===== config.mk =====
export PLATFORM = ihp-sg13g2
export DESIGN_NAME = gamma_sequencer_flat
export DESIGN_NICKNAME = d
export VERILOG_FILES = /design/src/rtl/tnn_pkg.sv /design/src/rtl/gamma_sequencer_if.sv /design/src/rtl/gamma_lane_pulse.sv /design/src/rtl/gamma_sequencer.sv /design/src/flat_wrapper.sv
export SDC_FILE = /design/constraint.sdc
export NUM_CORES = 1
export LEC_CHECK = 0
export BUFFER_PORTS_ARGS = -buffer_cell sg13g2_buf_2
export CAP_MARGIN = 20
export CORE_ASPECT_RATIO = 0.8
export CORE_MARGIN = 20
export CORE_UTILIZATION = 45
export CTS_CLUSTER_DIAMETER = 60
export DETAILED_ROUTE_END_ITERATION = 16
export GPL_ROUTABILITY_DRIVEN = 0
export GPL_TIMING_DRIVEN = 0
export PLACE_DENSITY = 0.66
export SLEW_MARGIN = 25
export SYNTH_ARGS = -nofsm -noshare
export SYNTH_HDL_FRONTEND = slang
export SYNTH_SLANG_ARGS = --single-unit

===== constraint.sdc =====
create_clock -name aclk -period 4.35 [get_ports aclk]
set_input_delay 0.435 -clock aclk [delete_from_list [all_inputs] [get_ports aclk]]
set_output_delay 0.435 -clock aclk [all_outputs]
set_load 0.01 [all_outputs]

===== src/rtl/tnn_pkg.sv =====
// Shared types for the gamma-cycle sequencer and its lane pulse decoders.
package tnn_pkg;

    // Storage width for a lane delay. Sized for the largest supported gamma
    // cycle (2**16); narrower configs zero-extend into it.
    localparam int unsigned DELAY_W = 16;

    typedef enum logic [1:0] {
        StIdle,
        StRun,
        StStopping
    } seq_state_t;

    typedef logic [DELAY_W-1:0] delay_t;

    typedef struct packed {
        logic   en;
        delay_t delay;
    } lane_cfg_t;

endpackage


===== src/rtl/gamma_sequencer_if.sv =====
// Host configuration write channel: valid/ready handshake carrying one lane's delay setting.
interface gamma_sequencer_if #(
    parameter int unsigned N_LANES           = 8,
    parameter int unsigned GAMMA_CYCLE_WIDTH = 128
);
    // One extra lane bit so out-of-range indices are representable and can be flagged.
    localparam int unsigned LANE_W  = $clog2(N_LANES) + 1;
    localparam int unsigned PHASE_W = $clog2(GAMMA_CYCLE_WIDTH);

    logic               cfg_valid;
    logic               cfg_ready;
    logic [LANE_W-1:0]  cfg_lane;
    logic [PHASE_W-1:0] cfg_delay;
    logic               cfg_en;

    modport master (
        output cfg_valid,
        output cfg_lane,
        output cfg_delay,
        output cfg_en,
        input  cfg_ready
    );

    modport slave (
        input  cfg_valid,
        input  cfg_lane,
        input  cfg_delay,
        input  cfg_en,
        output cfg_ready
    );
endinterface


===== src/rtl/gamma_lane_pulse.sv =====
// Per-lane spike window decoder: high while phase lies in [delay, delay+PULSE_WIDTH-1].
module gamma_lane_pulse
    import tnn_pkg::*;
#(
    parameter int unsigned PULSE_WIDTH = 8,
    parameter int unsigned PHASE_W     = 7
) (
    input  logic               running,
    input  lane_cfg_t          cfg,
    input  logic [PHASE_W-1:0] phase,
    output logic               spike
);

    // One bit wider than the delay so delay+PULSE_WIDTH-1 never wraps; the
    // window is naturally cut off at the last phase of the cycle.
    localparam int unsigned CMP_W = DELAY_W + 1;

    logic [CMP_W-1:0] lo;
    logic [CMP_W-1:0] hi;
    logic [CMP_W-1:0] ph;

    // Window compare against the registered phase.
    always_comb begin
        lo    = {1'b0, cfg.delay};
        hi    = lo + CMP_W'(PULSE_WIDTH - 1);
        ph    = CMP_W'(phase);
        spike = running && cfg.en && (ph >= lo) && (ph <= hi);
    end

endmodule


===== src/rtl/gamma_sequencer.sv =====
// Gamma-cycle sequencer: phase counter, grst generation, double-buffered
// per-lane delay config and per-lane spike scheduling for the mem lanes.
module gamma_sequencer
    import tnn_pkg::*;
#(
    parameter int unsigned GAMMA_CYCLE_WIDTH = 128,
    parameter int unsigned PULSE_WIDTH       = 8,
    parameter int unsigned N_LANES           = 8,
    parameter int unsigned GCNT_WIDTH        = 16
) (
    input  logic                                 aclk,
    input  logic                                 rst,
    input  logic                                 start,
    input  logic                                 stop,
    gamma_sequencer_if.slave                     cfg,
    output logic                                 grst,
    output logic [$clog2(GAMMA_CYCLE_WIDTH)-1:0] phase,
    output logic                                 running,
    output logic [N_LANES-1:0]                   lane_spike,
    output logic [GCNT_WIDTH-1:0]                gamma_count,
    output logic                                 cfg_err
);

    localparam int unsigned PHASE_W = $clog2(GAMMA_CYCLE_WIDTH);
    localparam int unsigned LANE_W  = $clog2(N_LANES) + 1;
    localparam logic [PHASE_W-1:0] LAST_PHASE = PHASE_W'(GAMMA_CYCLE_WIDTH - 1);

    seq_state_t            state_q;
    seq_state_t            state_d;
    logic [PHASE_W-1:0]    phase_q;
    logic [GCNT_WIDTH-1:0] gamma_count_q;
    logic                  cfg_err_q;
    lane_cfg_t             shadow_q [N_LANES];
    lane_cfg_t             active_q [N_LANES];

    logic run_w;
    logic wrap;
    logic commit;
    logic ready_w;
    logic cfg_fire;
    logic lane_oob;

    // State register.
    always_ff @(posedge aclk or posedge rst) begin
        if (rst) begin
            state_q <= StIdle;
        end else begin
            state_q <= state_d;
        end
    end

    // Next-state: stop beats start; a RUN cycle ends at the wrap unless start is still held.
    always_comb begin
        state_d = state_q;
        unique case (state_q)
            StIdle: begin
                if (start && !stop) begin
                    state_d = StRun;
                end
            end
            StRun: begin
                if (wrap) begin
                    if (stop || !start) begin
                        state_d = StIdle;
                    end
                end else if (stop) begin
                    state_d = StStopping;
                end
            end
            StStopping: begin
                if (wrap) begin
                    state_d = StIdle;
                end
            end
            default: state_d = StIdle;
        endcase
    end

    // Outputs and control strobes decoded from state and phase.
    always_comb begin
        run_w   = (state_q != StIdle);
        wrap    = run_w && (phase_q == LAST_PHASE);
        // Active config is reloaded on RUN entry and at every cycle wrap.
        commit  = wrap || ((state_q == StIdle) && start && !stop);
        grst    = !run_w || (phase_q == '0);
        // Hold off writes on the commit edge so a write never races the reload.
        ready_w = !wrap;
    end

    // Phase counter: parked at 0 in IDLE, free-running and wrapping while running.
    always_ff @(posedge aclk or posedge rst) begin
        if (rst) begin
            phase_q <= '0;
        end else if (!run_w || wrap) begin
            phase_q <= '0;
        end else begin
            phase_q <= phase_q + 1'b1;
        end
    end

    // Completed gamma cycles; a cycle cut short by reset is never counted.
    always_ff @(posedge aclk or posedge rst) begin
        if (rst) begin
            gamma_count_q <= '0;
        end else if (wrap) begin
            gamma_count_q <= gamma_count_q + 1'b1;
        end
    end

    always_comb begin
        cfg_fire = cfg.cfg_valid && ready_w;
        lane_oob = (32'(cfg.cfg_lane) >= N_LANES);
    end

    // Shadow config writes; out-of-range lanes are consumed and flagged sticky.
    always_ff @(posedge aclk or posedge rst) begin
        if (rst) begin
            for (int i = 0; i < N_LANES; i++) begin
                shadow_q[i] <= '0;
            end
            cfg_err_q <= 1'b0;
        end else if (cfg_fire) begin
            if (lane_oob) begin
                cfg_err_q <= 1'b1;
            end else begin
                for (int i = 0; i < N_LANES; i++) begin
                    if (cfg.cfg_lane == LANE_W'(i)) begin
                        shadow_q[i] <= '{en: cfg.cfg_en, delay: delay_t'(cfg.cfg_delay)};
                    end
                end
            end
        end
    end

    // Active config: copied from shadow so it stays constant within a gamma cycle.
    always_ff @(posedge aclk or posedge rst) begin
        if (rst) begin
            for (int i = 0; i < N_LANES; i++) begin
                active_q[i] <= '0;
            end
        end else if (commit) begin
            for (int i = 0; i < N_LANES; i++) begin
                active_q[i] <= shadow_q[i];
            end
        end
    end

    for (genvar g = 0; g < N_LANES; g++) begin : g_lane
        gamma_lane_pulse #(
            .PULSE_WIDTH (PULSE_WIDTH),
            .PHASE_W     (PHASE_W)
        ) u_pulse (
            .running (run_w),
            .cfg     (active_q[g]),
            .phase   (phase_q),
            .spike   (lane_spike[g])
        );
    end

    assign cfg.cfg_ready = ready_w;
    assign phase         = phase_q;
    assign running       = run_w;
    assign gamma_count   = gamma_count_q;
    assign cfg_err       = cfg_err_q;

endmodule


===== src/flat_wrapper.sv =====
// flat-port wrapper written by rule: the top's interface ports become plain ports
module gamma_sequencer_flat import tnn_pkg::*;
#(
    parameter int unsigned GAMMA_CYCLE_WIDTH = 128,
    parameter int unsigned PULSE_WIDTH       = 8,
    parameter int unsigned N_LANES           = 8,
    parameter int unsigned GCNT_WIDTH        = 16
)
  (aclk, rst, start, stop, grst, phase, running, lane_spike, gamma_count, cfg_err, cfg_cfg_valid, cfg_cfg_lane, cfg_cfg_delay, cfg_cfg_en, cfg_cfg_ready);
  gamma_sequencer_if #(.N_LANES(N_LANES), .GAMMA_CYCLE_WIDTH(GAMMA_CYCLE_WIDTH)) cfg_i ();
  input  logic aclk;
  input  logic rst;
  input  logic start;
  input  logic stop;
  output logic grst;
  output logic [$clog2(GAMMA_CYCLE_WIDTH)-1:0] phase;
  output logic running;
  output logic [N_LANES-1:0] lane_spike;
  output logic [GCNT_WIDTH-1:0] gamma_count;
  output logic cfg_err;
  input wire logic [$bits(cfg_i.cfg_valid)-1:0] cfg_cfg_valid;
  input wire logic [$bits(cfg_i.cfg_lane)-1:0] cfg_cfg_lane;
  input wire logic [$bits(cfg_i.cfg_delay)-1:0] cfg_cfg_delay;
  input wire logic [$bits(cfg_i.cfg_en)-1:0] cfg_cfg_en;
  output wire logic [$bits(cfg_i.cfg_ready)-1:0] cfg_cfg_ready;
  assign cfg_i.cfg_valid = cfg_cfg_valid;
  assign cfg_i.cfg_lane = cfg_cfg_lane;
  assign cfg_i.cfg_delay = cfg_cfg_delay;
  assign cfg_i.cfg_en = cfg_cfg_en;
  assign cfg_cfg_ready = cfg_i.cfg_ready;
  gamma_sequencer #(.GAMMA_CYCLE_WIDTH(GAMMA_CYCLE_WIDTH), .PULSE_WIDTH(PULSE_WIDTH), .N_LANES(N_LANES), .GCNT_WIDTH(GCNT_WIDTH)) u_core (.aclk(aclk), .rst(rst), .start(start), .stop(stop), .cfg(cfg_i), .grst(grst), .phase(phase), .running(running), .lane_spike(lane_spike), .gamma_count(gamma_count), .cfg_err(cfg_err));
endmodule

# Word level (Yosys, flattened, before mapping)
# Cells that the tools add are included.
# word_totals
output_inout_bits	35
input_bits	17
register_bits	154
wordCells	136
# op_classes
muxes	7
n_reduce_logical	51
n_eq_ne	14
add_sub_neg	10
order_cmp	17
n_bitwise	1
# op_table
operator	count
<= comparator 7 x 17 -> 1 bit	8
adder 7 x 3 -> 8 bit (second input constant)	8
>= comparator 7 bit	8
logical AND 1 bit	29
AND reduction 3 bit	8
adder 16 x 1 -> 16 bit (second input constant)	1
equality test 4 x 3 -> 1 bit (second input constant)	4
2-to-1 mux 2 bit	5
equality test 4 x 2 -> 1 bit (second input constant)	2
adder 7 x 1 -> 7 bit (second input constant)	1
equality test 7 bit (second input constant)	1
zero test 7 bit	1
2-to-1 mux 7 bit	1
one-hot mux 2 bit (3 select lines)	1
equality test 4 x 1 -> 1 bit (second input constant)	1
>= comparator 4 bit (second input constant)	1
zero test 1 bit	4
zero test 4 bit	1
logical OR 1 bit	4
!= test 2 x 1 -> 1 bit (second input constant)	2
AND reduction 4 bit	1
!= test 3 x 2 -> 1 bit (second input constant)	1
!= test 3 bit (second input constant)	1
equality test 2 x 1 -> 1 bit (second input constant)	1
5 further kinds	5

# Logic depth before layout (Yosys ltp)
# Gate-level depths: netlist of the first run.
# logic_depth
ltp_word	5
ltp_mapped	11
ltp_nobuf	10

# Modules after synthesis
# A second synthesis of the first run with hierarchy kept.
# hier_totals
cells_unflattened	893
hier_area_um2	16309.3
# modules_own_cells
module	area_per_inst_um2	n_inst	cells_per_inst	seq_area_each_um2
gamma_sequencer	11577.7	1	413	7544.3
gamma_lane_pulse	591.5	8	60	0.0

# Worst setup path before layout of the first run
# OpenSTA, ideal clock, no wires.
# synth_timing
path_kind	flip-flop to output port
start	register u_core.phase_q[0], in the netlist u_core.phase[0]
end	output port lane_spike[0]
arrival_time_ns	1.286
required_time_ns	3.915
path_stages_with_launch	10
path_buffers	2
slack_ns	2.629
path_cell_list	dfrbpq_1 -> buf_1 -> nand2b_1 -> o21ai_1 -> o21ai_1 -> a221oi_1 -> mux2_1 -> a22oi_1 -> a221oi_1 -> buf_1
# synth_between
elab_chain_cells	3
elab_cells_between_ends	4
classes_between	order compare: 2; reduce/logical: 2
# synth_rtl
item	line_no	rtl
from (decl)	gamma_sequencer.sv:30	logic [PHASE_W-1:0] phase_q;
from (signal assigned)	gamma_sequencer.sv:97	phase_q <= phase_q + 1'b1;
branches (longest 2 deep; another with <= comparator 7 x 17 -> 1 bit)	--	
logical AND 1 bit *	gamma_lane_pulse.sv:27	spike = running && cfg.en && (ph >= lo) && (ph <= hi);
to (decl)	flat_wrapper.sv:18	output logic [N_LANES-1:0] lane_spike;
# Mark *: on every way between the ends.

# Worst setup path after layout of the first run
# Ends and elaborated chain as after synthesis.

==> impl_metrics.tcl, run 1 <==
set metrics [dict create \
    fin_crit_ns 2.676 \
    cts_setup_buffers 0 \
    vdd_drop_max_v 0.004188 \
    place.port_buffers 42 \
    rsz0062_at_grt "false" \
    first_global_vias 6050 \
    slew-limit-headroom 0.8431 \
    antennaDiodeCount 0 \
    fp.dieW_um 236.6 \
    ys_warn_count 1 \
    syn_nets 750 \
    routedWlPerCell_um 34.12 \
    cts_buffers 49 \
    setup_tns_ns 0 \
    clock_power_share 0.298 \
    crit_arrival_ns 2.24 \
    internal_power_w 0.004101 \
    nets 892 \
    setup_violations 0 \
    nWellTaps 0 \
    synth_seq_cells 154 \
    drv_fanout 1 \
    grt_usage 0.08495 \
    routedLengthmetal2_um 14710 \
    area_growth_pct 16.35 \
    seq_area_frac_synth 0.5425 \
    cts_resized 0 \
    route.detailed.drc 0 \
    worst_hold_slack_ns 0.2163 \
    cts_sinks 154 \
    hpwl_um 22890 \
    drive_gt1_frac 0.1183 \
    overflow 0 \
    synth_top_area_frac 0.5425 \
    critPathLaunchType "register" \
    wl_metal3_um 14150 \
    status "finished with violations" \
    clockBufferDepth 3 \
    insertion_delay_ns 0.38 \
    dp_slack_ns 1.707 \
    htree_levels 5 \
    period_share 0.6152 \
    drv_cap 0 \
    ioPinCount 52 \
    syn-instance-count 733 \
    drt_iter0_markers 368 \
    ctsHoldBuffers 0 \
    dp_cells 824 \
    ctsRootBufferMaster "buf_8" \
    ys.flop_type "dfrbpq_1" \
    p_sw_w 0.001224 \
    swShare 0.2299 \
    vias 5944 \
    layout_setup_ws_ns 1.674 \
    combPwrFrac 0.196 \
    powerDensity_mw_per_mm2 329.2 \
    tritoncts "built" \
    ant_nets 0 \
    clkTransAtPathRegs_ns 0.02 \
    viasPerCell 6.762 \
    hold_path_class "input pin to register" \
    required_ns 3.91 \
    max_freq_mhz 373.6 \
    tightestPinTransition_ns 0.3933 \
    syn_area_per_cell_um2 18.97 \
    power.total_w 0.005327 \
    hold_viol_final 0 \
    ys_types 34 \
    finClkSkew_ns 0.02478 \
    wl_metal4_um 1123 \
    die-area_mm2 0.04666 \
    seqPwrFrac 0.506 \
    cp-end-kind "primary output" \
    yosys.cell_count.top_type "dfrbpq_1" \
    yosys-top-cells-count "dfrbpq_1, mux2_1, o21ai_1" \
    drt-total-wl_um 29990 \
    start_util 0.4685 \
    design.core.area_mm2 0.02968 \
    synthTopCellsByArea "dfrbpq_1, mux2_1, o21ai_1" \
    slew_viol_final 0 \
    antenna_found_initial 0 \
    grt_pass1_wl_um 44770 \
    violations "fanout limit" \
    grt_max_degree 17 \
    drtPass1Iterations 5 \
    p_leak_nw 963.1 \
    synth_area_mm2 0.01391 \
    worstPathMaxFanout 8 \
    yosysTopAreaCell "dfrbpq_1" \
    rows 40 \
    final_cells 879 \
    worst-setup-path-type "register to primary output" \
    fp.dieH_um 197.2 \
]
[metal layers]
layer,GRT usage,up-vias,part of all wire
Metal4,0.003253,4,0.037
Metal2,0.1934,2745,0.49
Metal3,0.1475,241,0.47
Metal1,-,2954,-
Metal5,0,-,0.00033
[cell type report]
class	count	area, µm²
Timing Repair Buffer	91	736.6
Clock inverter	6	32.66
Clock buffer	49	1504
Multi-Input combinational cell	489	5744
Buffer	59	444.5
Fill cell	1542	13500
Inverter	31	174.2
Sequential cell	154	7544
[cell usage in the layout (no fill, tap or decap)]
cell	instances
and4_1	2
or3_1	2
nor2b_1	30
mux2_1	119
nand3_1	17
buf_2	47
nor4_2	1
and2_1	5
dfrbpq_1	154
nand2b_1	29
and3_1	5
o21ai_1	55
buf_8	33
a221oi_1	17
nand2_1	52
or2_1	6
or4_1	3
buf_1	102
xor2_1	7
nor2_2	1
xnor2_1	18
buf_16	16
nor4_1	13
a22oi_1	4
a21o_1	2
and2_2	1
buf_4	1
nand2_2	1
a21oi_1	29
nand3b_1	8
nand4_1	7
nor2_1	35
nor3_1	18
and3_2	2
inv_4	1
inv_1	36
[cell families (layout without fill, tap and decap cells)]
group / after synthesis / after routing / share of synthesized area
compound gates: 107 / 107 / 0.07749
xor+xnor: 25 / 25 / 0.02609
buf+inv: 90 / 236 / 0.04449
flops: 154 / 154 / 0.5425
mux: 119 / 119 / 0.1553
simple gates: 238 / 238 / 0.1542
[critical path, stage by stage, from the launching register on]
cell and delay, ns:
dfrbpq_1 0.20, buf_1 0.12, buf_1 0.20, nand2b_1 0.16, a21oi_1 0.14, o21ai_1 0.13
a221oi_1 0.25, mux2_1 0.17, a22oi_1 0.06, a221oi_1 0.21, buf_1 0.12, buf_2 0.09
[flip-flops by register name (all words and copies together), names as in the netlist]
signal,cells
u_core.active_q,64
u_core.phase,7
u_core.state_q,2
u_core.cfg_err,1
u_core.shadow_q,64
u_core.gamma_count,16
[per-stage QoR]
step	utilization	instance area (µm²)
after floorplan	-	13910
after global placement	0.4814	14290
after detailed placement	0.4933	14640
after CTS	0.5451	16180
after global routing	0.5451	16180
final	0.5451	16180
[power groups by stage]
stage | clock network (W) | registers (W) | logic [W]
finish | 0.00159 | 0.00270 | 0.00104
global route | 0.00166 | 0.00273 | 0.00112
CTS | 0.00158 | 0.00270 | 0.00103
detailed placement | 0 | 0.00271 | 0.00102
global placement | 0 | 0.00272 | 0.000944
floorplan | 0 | 0.00265 | 0.000779
[path summary, 6_finish.rpt]
check	startpoint	to	slack, ns	cells after the start
hold reg to reg	u_core.shadow_q[86]$_DFFE_PP0P_	u_core.active_q[86]$_DFFE_PP0P_	0.28	2
hold / removal	stop	u_core.state_q[0]$_DFFE_PP0P_	0.22	2
max in group asynchronous	rst	u_core.active_q[107]$_DFFE_PP0P_	3.06	7
min in group asynchronous	rst	u_core.shadow_q[123]$_DFFE_PP0P_	0.64	4
setup / recovery	u_core.phase[0]$_DFF_PP0_	lane_spike[0]	1.67	11
setup reg to reg	u_core.state_q[1]$_DFFE_PP0P_	u_core.active_q[90]$_DFFE_PP0P_	1.70	11
(Power assumes the default switching activity.)
==> run 2: changes to the inputs <==
--- a/config.mk
+++ b/config.mk
@@ -14,7 +14,7 @@
 export DETAILED_ROUTE_END_ITERATION = 16
 export GPL_ROUTABILITY_DRIVEN = 0
 export GPL_TIMING_DRIVEN = 0
-export PLACE_DENSITY = 0.66
+export PLACE_DENSITY = 0.69
 export SLEW_MARGIN = 25
 export SYNTH_ARGS = -nofsm -noshare
 export SYNTH_HDL_FRONTEND = slang
==> constraint.sdc (replaced) <==
create_clock -name aclk -period 2.4 [get_ports aclk]
set_input_delay 0.24 -clock aclk [delete_from_list [all_inputs] [get_ports aclk]]
set_output_delay 0.24 -clock aclk [all_outputs]
set_load 0.01 [all_outputs]
==> impl_metrics.tcl, run 2 (synthesis gave the netlist of run 1 again) <==
set metrics [dict create \
    worst_hold_slack_ns 0.04672 \
    mostFrequentLayoutCells "dfrbpq_1, mux2_1, buf_1, buf_2, o21ai_1" \
    slew-limit-headroom 0.8426 \
    r2r_setup_slack_ns 0.26 \
    design.core.area_mm2 0.02968 \
    tightestPinTransition_ns 0.3947 \
    clockBufferDepth 3 \
    cp-end-kind "primary output" \
    multiInputGateArea_mm2 0.005759 \
    area_growth_pct 17.25 \
    clkTransAtPathRegs_ns 0.03 \
    grt_usage 0.08108 \
    viasPerCell 6.444 \
    cts_buffers 49 \
    grt_pass1_wl_um 42860 \
    overflow 0 \
    hold_viol_final 0 \
    worstPathMaxFanout 8 \
    powerDensity_mw_per_mm2 592.3 \
    insertion_delay_ns 0.37 \
    routedWlPerCell_um 32.21 \
    combPwrFrac 0.199 \
    grt_max_degree 17 \
    tritoncts "built" \
    fp.dieW_um 236.6 \
    ctsRootBufferMaster "buf_8" \
    hpwl_um 21220 \
    regArea_mm2 0.007546 \
    place.port_buffers 42 \
    violations "fanout limit" \
    drv_cap 0 \
    nets 894 \
    drtPass1Iterations 4 \
    cts_sinks 154 \
    route.detailed.drc 0 \
    slew_viol_final 0 \
    drive_gt1_frac 0.1430 \
    vias 5677 \
    p_leak_nw 955.6 \
    internal_power_w 0.007480 \
    antenna_found_initial 0 \
    max_freq_mhz 451.5 \
    required_ns 2.16 \
    vdd_drop_max_v 0.005703 \
    crit_start "u_core.phase[0]$_DFF_PP0_" \
    die-area_mm2 0.04666 \
    antennaDiodeCount 0 \
    rsz0062_at_grt "false" \
    start_util 0.4685 \
    ant_nets 0 \
    fill_cells 1546 \
    first_global_vias 5981 \
    r2r-start "u_core.state_q[1]$_DFFE_PP0P_" \
    placed_cell_area_mm2 0.01463 \
    crit_arrival_ns 1.97 \
    final_core_utilization 0.5493 \
    power.total_w 0.009658 \
    fp.dieH_um 197.2 \
    hold_path_class "input pin to register" \
    clock_power_share 0.296 \
    setup_violations 0 \
    hold_start "start" \
    drt-total-wl_um 28380 \
    p_sw_w 0.002177 \
    fin_crit_ns 2.215 \
    layout_commonest_cell "dfrbpq_1" \
    critPathLaunchType "register" \
    fin_area_mm2 0.01631 \
    swShare 0.2254 \
    drt_iter0_markers 227 \
    seqPwrFrac 0.505 \
    worst-setup-path-type "register to primary output" \
    nWellTaps 0 \
    htree_levels 5 \
    finClkSkew_ns 0.006828 \
    period_share 0.9229 \
    ioPinCount 52 \
    status "finished with violations" \
    rows 40 \
    drv_fanout 1 \
]
run 2: worst max-delay path, stage by stage (launching register included):
cell and delay, ns:
dfrbpq_2 0.21, buf_8 0.09, buf_8 0.09, nand2b_1 0.10, o21ai_1 0.15, o21ai_1 0.12, a221oi_1 0.17, buf_1 0.12
buf_1 0.07, a22oi_1 0.07, a221oi_1 0.21, buf_1 0.12, buf_2 0.09
run 2: timing repair:
action / in CTS / in global routing
hold buffers: 1 / 0
resized for setup: 5 / 23
setup endpoints to repair: 10 / 21
endpoints found under the hold margin: 1 / 0
setup buffers: 1 / 3
pin swaps: 2 / 6
run 2: metal layers:
| metal | vias to the layer above | track usage | wire, µm |
|---|---|---|---|
| Metal1 | 2955 | - | - |
| Metal5 | - | 0 | 0 |
| Metal3 | 69 | 0.1527 | 14400 |
| Metal2 | 2653 | 0.1728 | 13570 |
| Metal4 | 0 | 0 | 404 |
run 2: stage by stage:
step / setup TNS, ns / worst slack [ns] / std cells
floorplan: 0 / 0.6145 / 733
finish: 0 / 0.1850 / 881
CTS: 0 / 0.003213 / 879
global route: 0 / 0.006014 / 881
detailed placement: -1.735 / -0.2252 / 822
global placement: -0.8867 / -0.03400 / 775
run 2: cell type report:
cell class,count,area share
buffer,58,0.02793
clock buffer,49,0.09224
clock inverter,6,0.002003
inverter,31,0.01113
multi-input combinational,489,0.3532
sequential,154,0.4628
timing repair buffer,94,0.05074
run 2: path summary, 6_finish.rpt:
| check | cells after the start | endpoint |
|---|---|---|
| min in group asynchronous | 4 | u_core.shadow_q[72]$_DFFE_PP0P_ |
| max in group asynchronous | 6 | u_core.active_q[52]$_DFFE_PP0P_ |
| max | 12 | lane_spike[0] |
| min reg2reg | 1 | u_core.gamma_count[15]$_DFFE_PP0P_ |
| min | 3 | u_core.state_q[0]$_DFFE_PP0P_ |
| max reg2reg | 11 | u_core.active_q[70]$_DFFE_PP0P_ |
run 2: power groups by stage:
stage,clock network (W),registers (W),logic (W)
final,0.00286,0.00487,0.00192
after global routing,0.00298,0.00493,0.00211
after CTS,0.00287,0.00487,0.00186
after detailed placement,0,0.00490,0.00183
after global placement,0,0.00490,0.00173
after floorplan,0,0.00479,0.00141
==> run 3: changes to the inputs <==
==> constraint.sdc (replaced) <==
create_clock -name aclk -period 2 [get_ports aclk]
set_input_delay 0.2 -clock aclk [delete_from_list [all_inputs] [get_ports aclk]]
set_output_delay 0.2 -clock aclk [all_outputs]
set_load 0.01 [all_outputs]
==> impl_metrics.tcl, run 3 (synthesis gave the netlist of run 1 again) <==
set metrics [dict create \
    status "finished with violations" \
    violations "fanout limit, setup timing" \
    layout_commonest_cell "dfrbpq_1" \
    rsz0062_at_grt "true" \
    overflow 0 \
    worst-setup-path-type "register to primary output" \
    required_ns 1.80 \
    hold_start "cfg_cfg_valid" \
    ant_nets 0 \
    first_global_vias 6065 \
    antenna_found_initial 0 \
    powerDensity_mw_per_mm2 698.2 \
    grt_pass1_wl_um 43570 \
    cts_buffers 49 \
    vdd_drop_max_v 0.007844 \
    drtPass1Iterations 4 \
    insertion_delay_ns 0.37 \
    finClkSkew_ns 0.006120 \
    crit_arrival_ns 1.97 \
    area_growth_pct 22.57 \
    r2r_setup_slack_ns 0.14 \
    grt_max_degree 17 \
    clockBufferDepth 3 \
    drive_gt1_frac 0.1939 \
    setup_tns_ns -0.5386 \
    reg2reg_to "u_core.gamma_count[15]$_DFFE_PP0P_" \
    hpwl_um 21220 \
    hold_path_class "input pin to register" \
    antennaDiodeCount 0 \
    grt_usage 0.08251 \
    ctsRootBufferMaster "buf_8" \
    cp-end-kind "primary output" \
    htree_levels 5 \
    max_freq_mhz 461.5 \
    final_core_utilization 0.5743 \
    viasPerCell 6.469 \
    fp.dieW_um 236.6 \
    ioPinCount 52 \
    setup_violations 5 \
    tritoncts "built" \
    vias 5906 \
    critPathLaunchType "register" \
    hold_viol_final 0 \
    r2r-start "u_core.phase[0]$_DFF_PP0_" \
    period_share 1.083 \
    hold_end "u_core.cfg_err$_DFFE_PP0P_" \
    worstPathMaxFanout 3 \
    mostFrequentLayoutCells "dfrbpq_1, mux2_1, buf_1, buf_2, o21ai_1" \
    die-area_mm2 0.04666 \
    drt_iter0_markers 241 \
    design.core.area_mm2 0.02968 \
    drv_fanout 1 \
    start_util 0.4685 \
    slew-limit-headroom 0.8535 \
    cts_sinks 154 \
    drt-total-wl_um 29450 \
    route.detailed.drc 0 \
    fin_crit_ns 2.167 \
    clkTransAtPathRegs_ns 0.03 \
    drv_cap 0 \
    rows 40 \
    nets 926 \
    nWellTaps 0 \
    place.port_buffers 42 \
    routedWlPerCell_um 32.26 \
    slew_viol_final 0 \
    fp.dieH_um 197.2 \
    hold_depth 3 \
    rr_worst_depth 13 \
    layout_setup_ws_ns -0.1666 \
    p_leak_nw 937.3 \
    tightestPinTransition_ns 0.3673 \
]
## run 3: cell types whose count changed in the layout (fill, tap and decap cells not counted), sizes merged
cell         before  now
buf             200  231
dlygate4sd3       1    2
## run 3: metal layers
| metal | wire length, µm | up-vias | track usage |
|---|---|---|---|
| Metal1 | - | 3028 | - |
| Metal2 | 14220 | 2779 | 0.1774 |
| Metal3 | 14750 | 97 | 0.1541 |
| Metal4 | 470 | 2 | 0 |
| Metal5 | 4 | - | 0 |
## run 3: metrics by stage
| stage | cell area, µm² | total power (W) | std cells | hold slack, ns | setup WS, ns |
|---|---|---|---|---|---|
| 2_1_floorplan | 13910 | 0.007445 | 733 | 0.2581 | 0.2545 |
| 3_5_place_dp | 14630 | 0.008072 | 822 | 0.2728 | -0.6252 |
| 3_3_place_gp | 14290 | 0.007962 | 775 | 0.2687 | -0.3940 |
| 4_1_cts | 16670 | 0.01174 | 896 | 0.006422 | -0.1691 |
| 5_1_grt | 17050 | 0.01235 | 913 | 0.009339 | -0.2922 |
| 6_report | 17050 | 0.01190 | 913 | 0.02474 | -0.1666 |
## run 3: report_power, final
| part | internal (W) | switching [W] | total, W |
|---|---|---|---|
| sequential | 0.00545 | 0.000404 | 0.00586 |
| clock | 0.00238 | 0.00105 | 0.00343 |
| combinational | 0.00135 | 0.00126 | 0.00261 |
## run 3: area by class of cell
type	count	area, µm²
flip-flops and latches	154	7553
fillers	1458	12640
clock buffers	49	1504
repair buffers	128	1354
multi-input cells	489	5855
clock inverters	6	32.66
inverters	31	201.4
plain buffers	56	546.1
## run 3: worst max-delay path, cell delays in order, from the launching register on
cell,delay (ns)
dfrbpq_2,0.20
buf_2,0.09
buf_8,0.07
nand2b_2,0.08
o21ai_1,0.10
a221oi_1,0.24
buf_2,0.14
buf_1,0.07
a21oi_1,0.04
or4_1,0.21
a221oi_1,0.17
nor4_2,0.09
buf_2,0.10
## run 3: worst max-delay path by stage
stage	slack, ns	cells after the start	to	startpoint
after detailed placement	-0.63	11	u_core.active_q[70]$_DFFE_PP0P_	u_core.state_q[1]$_DFFE_PP0P_
final	-0.17	12	lane_spike[2]	u_core.phase[0]$_DFF_PP0_
after floorplan	0.25	1	u_core.active_q[0]$_DFFE_PP0P_	rst
after CTS	-0.17	12	lane_spike[0]	u_core.phase[0]$_DFF_PP0_
after global routing	-0.29	12	lane_spike[0]	u_core.phase[0]$_DFF_PP0_
after global placement	-0.39	2	u_core.active_q[87]$_DFFE_PP0P_	rst
## run 3: repair_timing
action,in CTS,in global routing
resized for setup,78,43
hold buffers,2,0
endpoints found under the setup margin,63,36
hold endpoints to repair,1,0
pin swaps,22,28
setup buffers,17,20
